File: src/rtl/urv_defs.sv
// Shared definitions for the uRV instruction-memory Wishbone bridge.
package urv_defs;

    localparam int unsigned TAG_W = 30;

    localparam logic [1:0] ST_IDLE = 2'd0;
    localparam logic [1:0] ST_REQ  = 2'd1;
    localparam logic [1:0] ST_WAIT = 2'd2;

    typedef enum logic [1:0] {
        IDLE = ST_IDLE,
        REQ  = ST_REQ,
        WAIT = ST_WAIT
    } state_t;

    localparam logic [3:0] WB_SEL_WORD = 4'hf;

endpackage

File: src/rtl/urv_wb_timeout.sv
// Bus-cycle watchdog: cleared on strobe acceptance, counts waiting cycles,
// flags the g_timeout-th waiting cycle and restarts from zero.
module urv_wb_timeout #(
    parameter int unsigned g_timeout = 8
) (
    input  logic clk_i,
    input  logic rst_i,
    input  logic load_i,
    input  logic en_i,
    output logic expire_c
);

    localparam int unsigned CNT_W = $clog2(g_timeout + 1);
    localparam logic [CNT_W-1:0] CNT_LAST = CNT_W'(g_timeout - 1);

    logic [CNT_W-1:0] cnt;

    assign expire_c = en_i && (cnt == CNT_LAST);

    // Wait-cycle counter.
    always_ff @(posedge clk_i) begin
        if (rst_i || load_i || expire_c) begin
            cnt <= '0;
        end else if (en_i) begin
            cnt <= cnt + CNT_W'(1);
        end
    end

endmodule

File: src/rtl/urv_imem_wb_bridge.sv
// Fetch-side instruction memory port served by a pipelined Wishbone master,
// with a one-word hold buffer answering repeated fetches of the same word.
module urv_imem_wb_bridge
    import urv_defs::*;
#(
    parameter int unsigned g_timeout = 0
) (
    input  logic        clk_i,
    input  logic        rst_i,
    input  logic [31:0] im_addr_i,
    output logic [31:0] im_data_o,
    output logic        im_valid_o,
    output logic        im_fault_o,
    input  logic        inv_i,
    output logic [31:0] wb_adr_o,
    output logic        wb_cyc_o,
    output logic        wb_stb_o,
    output logic        wb_we_o,
    output logic [3:0]  wb_sel_o,
    input  logic        wb_stall_i,
    input  logic        wb_ack_i,
    input  logic        wb_err_i,
    input  logic [31:0] wb_dat_i
);

    state_t           state;
    logic [TAG_W-1:0] req_tag;
    logic [TAG_W-1:0] buf_tag;
    logic [31:0]      buf_data;
    logic             buf_valid;

    logic [TAG_W-1:0] addr_tag_c;
    logic             hit_c;
    logic             same_c;
    logic             resp_c;
    logic             err_c;
    logic             ack_c;
    logic             tmo_c;
    logic             stb_take_c;

    assign addr_tag_c = im_addr_i[31:2];
    assign hit_c      = buf_valid && (buf_tag == addr_tag_c) && !inv_i;
    assign same_c     = (req_tag == addr_tag_c);
    assign stb_take_c = (state == REQ) && !wb_stall_i;
    // A response may land in the same cycle the strobe is accepted.
    assign resp_c     = (state == WAIT) || stb_take_c;
    assign err_c      = resp_c && (wb_err_i || tmo_c);
    assign ack_c      = resp_c && wb_ack_i && !err_c;

    assign wb_we_o  = 1'b0;
    assign wb_sel_o = WB_SEL_WORD;

    // Optional watchdog on the outstanding bus cycle.
    generate
        if (g_timeout > 0) begin : g_tmo
            urv_wb_timeout #(
                .g_timeout(g_timeout)
            ) u_tmo (
                .clk_i    (clk_i),
                .rst_i    (rst_i),
                .load_i   (stb_take_c),
                .en_i     (state == WAIT),
                .expire_c (tmo_c)
            );
        end else begin : g_no_tmo
            assign tmo_c = 1'b0;
        end
    endgenerate

    // Bus FSM, hold buffer and fetch-side response.
    always_ff @(posedge clk_i) begin
        if (rst_i) begin
            state      <= IDLE;
            wb_cyc_o   <= 1'b0;
            wb_stb_o   <= 1'b0;
            wb_adr_o   <= '0;
            req_tag    <= '0;
            buf_valid  <= 1'b0;
            buf_tag    <= '0;
            buf_data   <= '0;
            im_valid_o <= 1'b0;
            im_data_o  <= '0;
            im_fault_o <= 1'b0;
        end else begin
            im_valid_o <= 1'b0;
            im_fault_o <= 1'b0;

            if (hit_c) begin
                im_valid_o <= 1'b1;
                im_data_o  <= buf_data;
            end

            if (inv_i) begin
                buf_valid <= 1'b0;
            end

            case (state)
                IDLE: begin
                    if (!hit_c) begin
                        wb_adr_o <= {addr_tag_c, 2'b00};
                        req_tag  <= addr_tag_c;
                        wb_cyc_o <= 1'b1;
                        wb_stb_o <= 1'b1;
                        state    <= REQ;
                    end
                end
                REQ: begin
                    if (!wb_stall_i) begin
                        wb_stb_o <= 1'b0;
                        state    <= WAIT;
                    end
                end
                WAIT: begin
                end
                default: state <= IDLE;
            endcase

            // Termination; the word is kept even if the fetch moved on.
            if (err_c) begin
                wb_cyc_o   <= 1'b0;
                state      <= IDLE;
                im_fault_o <= same_c;
            end else if (ack_c) begin
                wb_cyc_o <= 1'b0;
                state    <= IDLE;
                if (!inv_i) begin
                    buf_valid <= 1'b1;
                    buf_tag   <= req_tag;
                    buf_data  <= wb_dat_i;
                    if (same_c) begin
                        im_valid_o <= 1'b1;
                        im_data_o  <= wb_dat_i;
                    end
                end
            end
        end
    end

endmodule

File: config.mk
export PLATFORM = ihp-sg13g2
export DESIGN_NAME = urv_imem_wb_bridge
export DESIGN_NICKNAME = d
export VERILOG_FILES = /design/src/rtl/urv_defs.sv /design/src/rtl/urv_wb_timeout.sv /design/src/rtl/urv_imem_wb_bridge.sv
export SDC_FILE = /design/constraint.sdc
export NUM_CORES = 1
export LEC_CHECK = 0
export BUFFER_PORTS_ARGS = -buffer_cell sg13g2_buf_2
export CAP_MARGIN = 10
export CORE_UTILIZATION = 42
export DETAILED_ROUTE_END_ITERATION = 6
export PLACE_DENSITY_LB_ADDON = 0.15
export SYNTH_ARGS = -nofsm -noshare
export SYNTH_HDL_FRONTEND = slang
export SYNTH_SLANG_ARGS = --single-unit
File: constraint.sdc
create_clock -name clk_i -period 2.82 [get_ports clk_i]
set_input_delay 0.564 -clock clk_i [delete_from_list [all_inputs] [get_ports clk_i]]
set_output_delay 0.564 -clock clk_i [all_outputs]
set_load 0.1 [all_outputs]
; After elaboration in Yosys (flattened, before gate mapping)
; Cells that the tools add are included.
[word_totals]
register_bits = 131
out_inout_bits = 73
[op_classes]
muxes = 20
n_eq_ne = 6
reduce_logical = 18
bitwise = 4
[ops]
columns = op, count
row1 = two-way mux 32 bit, 5
row2 = == test 30 bit, 2
row3 = two-way mux 1 bit, 11
row4 = AND reduction 3 bit, 3
row5 = logical AND 1 bit, 6
row6 = case mux 2 bit (3 select lines), 1
row7 = two-way mux 2 bit, 2
row8 = "!= test 2 bit, second input constant", 2
row9 = inverter 1 bit, 4
row10 = logical NOT 1 bit, 3
row11 = OR reduction 3 bit, 1
row12 = "== test 2 x 1 -> 1 bit, second input constant", 1
row13 = "== test 2 bit, second input constant", 1
row14 = logical NOT 2 bit, 1
row15 = case mux 1 bit (2 select lines), 1
row16 = AND reduction 2 bit, 1
row17 = nonzero test 2 bit, 1
row18 = OR reduction 2 bit, 1
row19 = logical OR 1 bit, 1

; Logic depth before layout (Yosys ltp)
[logic_depth]
depth_word = 8
depth_mapped = 10

; Least setup slack after synthesis
; OpenSTA, ideal clock, no wires.
[synth_path]
path_type = input to register
from = input port im_addr_i[21]
to = register req_tag[0]
setup_slack_ns = 1.157
cell_stages = 8
arrival_time_ns = 1.546
setup_ns = 0.117
path_cell_list = xor2_1 nor4_1 nand4_1 o21ai_1 buf_8 buf_16 mux2_1 and2_1
[synth_between]
elab_chain_len = 5
[synth_rtl]
columns = item, line
row1 = from (decl), urv_imem_wb_bridge.sv:10  ; input logic [31:0] im_addr_i,
row2 = == test 30 bit, urv_imem_wb_bridge.sv:42  ; assign hit_c = buf_valid && (buf_tag == addr_tag_c) && !inv_i;
row3 = logical AND 1 bit (2 in a row), urv_imem_wb_bridge.sv:42
row4 = inverter 1 bit (no source line), -
row5 = AND reduction 2 bit (no source line), -
row6 = to (signal assigned), urv_imem_wb_bridge.sv:101  ; req_tag <= addr_tag_c;
row7 = to (decl), urv_imem_wb_bridge.sv:27  ; logic [TAG_W-1:0] req_tag;
; Every way passes these cells.
; A chain may end at the register's enable or synchronous reset.

; Worst setup path after layout
[layout_path]
from = input port im_addr_i[27]
to = register req_tag[17]
; Same word-level chain as after synthesis.

==> flow_summary.ini <==
[placed_design]
place_hpwl_um = 18910
place_inst = 980
gp_congestion = 0.5041
portBuffers = 133
post_dp_cell_area_um2 = 14250

[route]
drc = 0
vias = 5068
wl_metal3_um = 10530
routed_wl_um = 23590
drt-metal2-wl_um = 12620
ant_nets = 0
vias_per_cell = 4.911
wl_per_cell_um = 22.86
drtIter0Drc = 205
metal4WireLength_um = 445
drt_pre_antenna_iters = 4

[clock_network]
cts-root-buf = buf_8
clockBufferDepth = 3
cts_buffers = 49
cts_hold_buf = 0
clk_pin_slew_worst_paths_ps = 30
insertion_delay_ps = 370
cts-resized-gates = 0
htree_levels = 5
cts_tree = done
postCtsSetupBuffers = 0
clock-sinks = 131

[job]
max_cap_violations = 0

[yosys]
synth_top_area_share_pct = 52.70
synth_mux_area_share_pct = 9.565
yosysUniqueCellTypes = 28
synth_area_um2 = 12180
synth_top_cell_by_area = dfrbpq_1
synth-simple-area-share_pct = 12.69
yosys_warnings = 1
synthXorXnorAreaFrac_pct = 7.151
synth_common_cells = dfrbpq_1, nand2_1, a21oi_1
synth_compound_area_share_pct = 9.878
synth_comb_area_leader = simple AND/OR/NAND/NOR gates
yosys-top-cells-area = dfrbpq_1, mux2_1, nand2_1, a21oi_1, xnor2_1
synth.avg_cell_area_um2 = 17.42
ys_ff_latch = 131
ys.flop_type = dfrbpq_1
yosysSeqAreaShare_pct = 52.70
syn_inst = 699
synth_most_common_cell = dfrbpq_1

[power]
power.leakage_nw = 870.3
combPwrFrac_pct = 7.0
seq_power_share_pct = 48.7
switching_share_pct = 17.96
peakVddDrop_v = 0.003637
p_switching_mw = 0.9564
internal_power_mw = 4.368
pwr-share-clk_pct = 44.4
cellPowerDensity_nw_per_um2 = 337.7

[floorplan]
rows = 44
nWellTaps = 0
dieArea_um2 = 42140
start_util_pct = 43.09
fp.dieH_um = 205.3
core_area_um2 = 28260
io_pins = 143
die_w_um = 205.3

[critical_path]
cpMostUsedCell = buf_1
critical_path_class = input pin to flip-flop
r2r_cells = 8
crit_path_end_kind = flip-flop
crit_start = im_addr_i[27]
crit_path_start_kind = input pin
cpMaxStageDelayCell = nor4_1
slowest_delay_ps = 280
crit_path_max_fanout = 8
required_ps = 3080
cp.arrival_ps = 2170
r2r_start = buf_tag[3]$_SDFFE_PP0P_
path_depth = 9
path_cells = buf_2 > xor2_1 > nor4_1 > nand4_1 > o21ai_1 > buf_1 > buf_1 > mux2_2 > and2_1
cp_top_family = simple AND/OR/NAND/NOR gates
path_buf_inv = 3

[timing]
period_share_pct = 67.88
drv_fanout = 1
fmaxAchievable_mhz = 522.4
final-hold-violation-count = 0
drv_slew = 0
setup_viol = 0
tns_ps = 0
slew_headroom_pct = 86.48
max_slew.worst_pin.slew_ps = 338.9
finalCriticalPeriod_ps = 1914
finalClockSkew_ps = 4.979
rsz0062_at_grt = no

[outcome]
violations = max-fanout violations
status = finished with violations

[cells_and_area]
fin_nets = 1101
area_growth_pct = 29.48
utilization_pct = 55.80
drive_gt1_share_pct = 18.41
antenna_cells = 0
instances_no_fill = 1032
final_cell_area_um2 = 15770

[grt]
grt_use_total_pct = 7.721
grt_pass1_wl_um = 36890
antenna_found_initial = 0
grt_pass1_vias = 5578
grt_max_degree = 17
overflow = 0

[worst_hold_path]
hp-class = flip-flop to flip-flop
hold_path_startpoint = buf_data[3]$_SDFFE_PP0P_
whs_path_depth = 2
==> power groups by stage <==
stage	Combinational [mW]	Sequential, mW	Clock [mW]
2_1_floorplan	0.175	2.71	0
3_3_place_gp	0.372	2.61	0
3_5_place_dp	0.372	2.61	0
4_1_cts	0.373	2.59	2.39
5_1_grt	0.401	2.60	2.49
6_report	0.370	2.59	2.36
==> cell type report <==
class	instances	area (um^2)
clock inverters	3	16.33
multi-input cells	446	4785
repair buffers	196	1669
clock buffers	49	1504
fillers	1568	12490
inverters	69	375.6
tie cells	138	1002
flip-flops and latches	131	6418
==> state kept, by name (all words and copies together) (netlist names), 2 cells and up <==
register   count
buf_data      32
im_data_o     32
buf_tag       30
req_tag       30
state          2
==> kinds of logic (layout without fill, tap and decap cells) <==
family | Yosys count | in the layout
DFF | 131 | 131
buffers and inverters | 120 | 317
and+or+nand+nor | 190 | 190
muxes | 64 | 64
AOI/OAI and AO/OA | 132 | 132
xor gates and xnor gates | 60 | 60
other | 2 | 138
==> cell usage in the layout, fill, tap and decap left out, types with 16 or more instances in the layout <==
cell type  synthesis  layout
a21oi_1           98      98
and2_1            30      30
buf_1             36      60
buf_16             3      16
buf_2              4     136
buf_8              4      33
dfrbpq_1         131     131
inv_1             69      72
mux2_1            62      62
nand2_1          127     127
o21ai_1           33      33
tiehi              1     135
xnor2_1           30      30
xor2_1            30      30
==> worst paths after layout <==
path                              end  slack [ps]
max          req_tag[17]$_SDFFE_PP0P_         910
min reg2reg  buf_data[3]$_SDFFE_PP0P_         290
min          buf_data[3]$_SDFFE_PP0P_         290
max reg2reg  req_tag[17]$_SDFFE_PP0P_        1000
==> stage by stage <==
stage	setup WS (ps)	hold WS [ps]	power, mW
6_report	905.8	294.8	5.325
5_1_grt	773.1	305.6	5.489
4_1_cts	871.8	297.0	5.357
3_5_place_dp	493.7	290.5	2.985
3_3_place_gp	511.8	286.1	2.984
2_1_floorplan	1157	271.2	2.885
==> layer usage <==
layer | global-route usage, % | part of all wire, %
Metal2 | 19.02 | 53
Metal3 | 12.44 | 45
Metal4 | 0.09491 | 1.9
Metal5 | 0 | 0
==> tightest hold or removal path, delay by kind of cell (launching register included) <==
kind             cells  cell delay, ps
AO/OA/AOI/OAI        1              50
flip-flops           1             170
AND/OR/NAND/NOR      1              30
No activity file was read; power rests on OpenSTA's default activity.
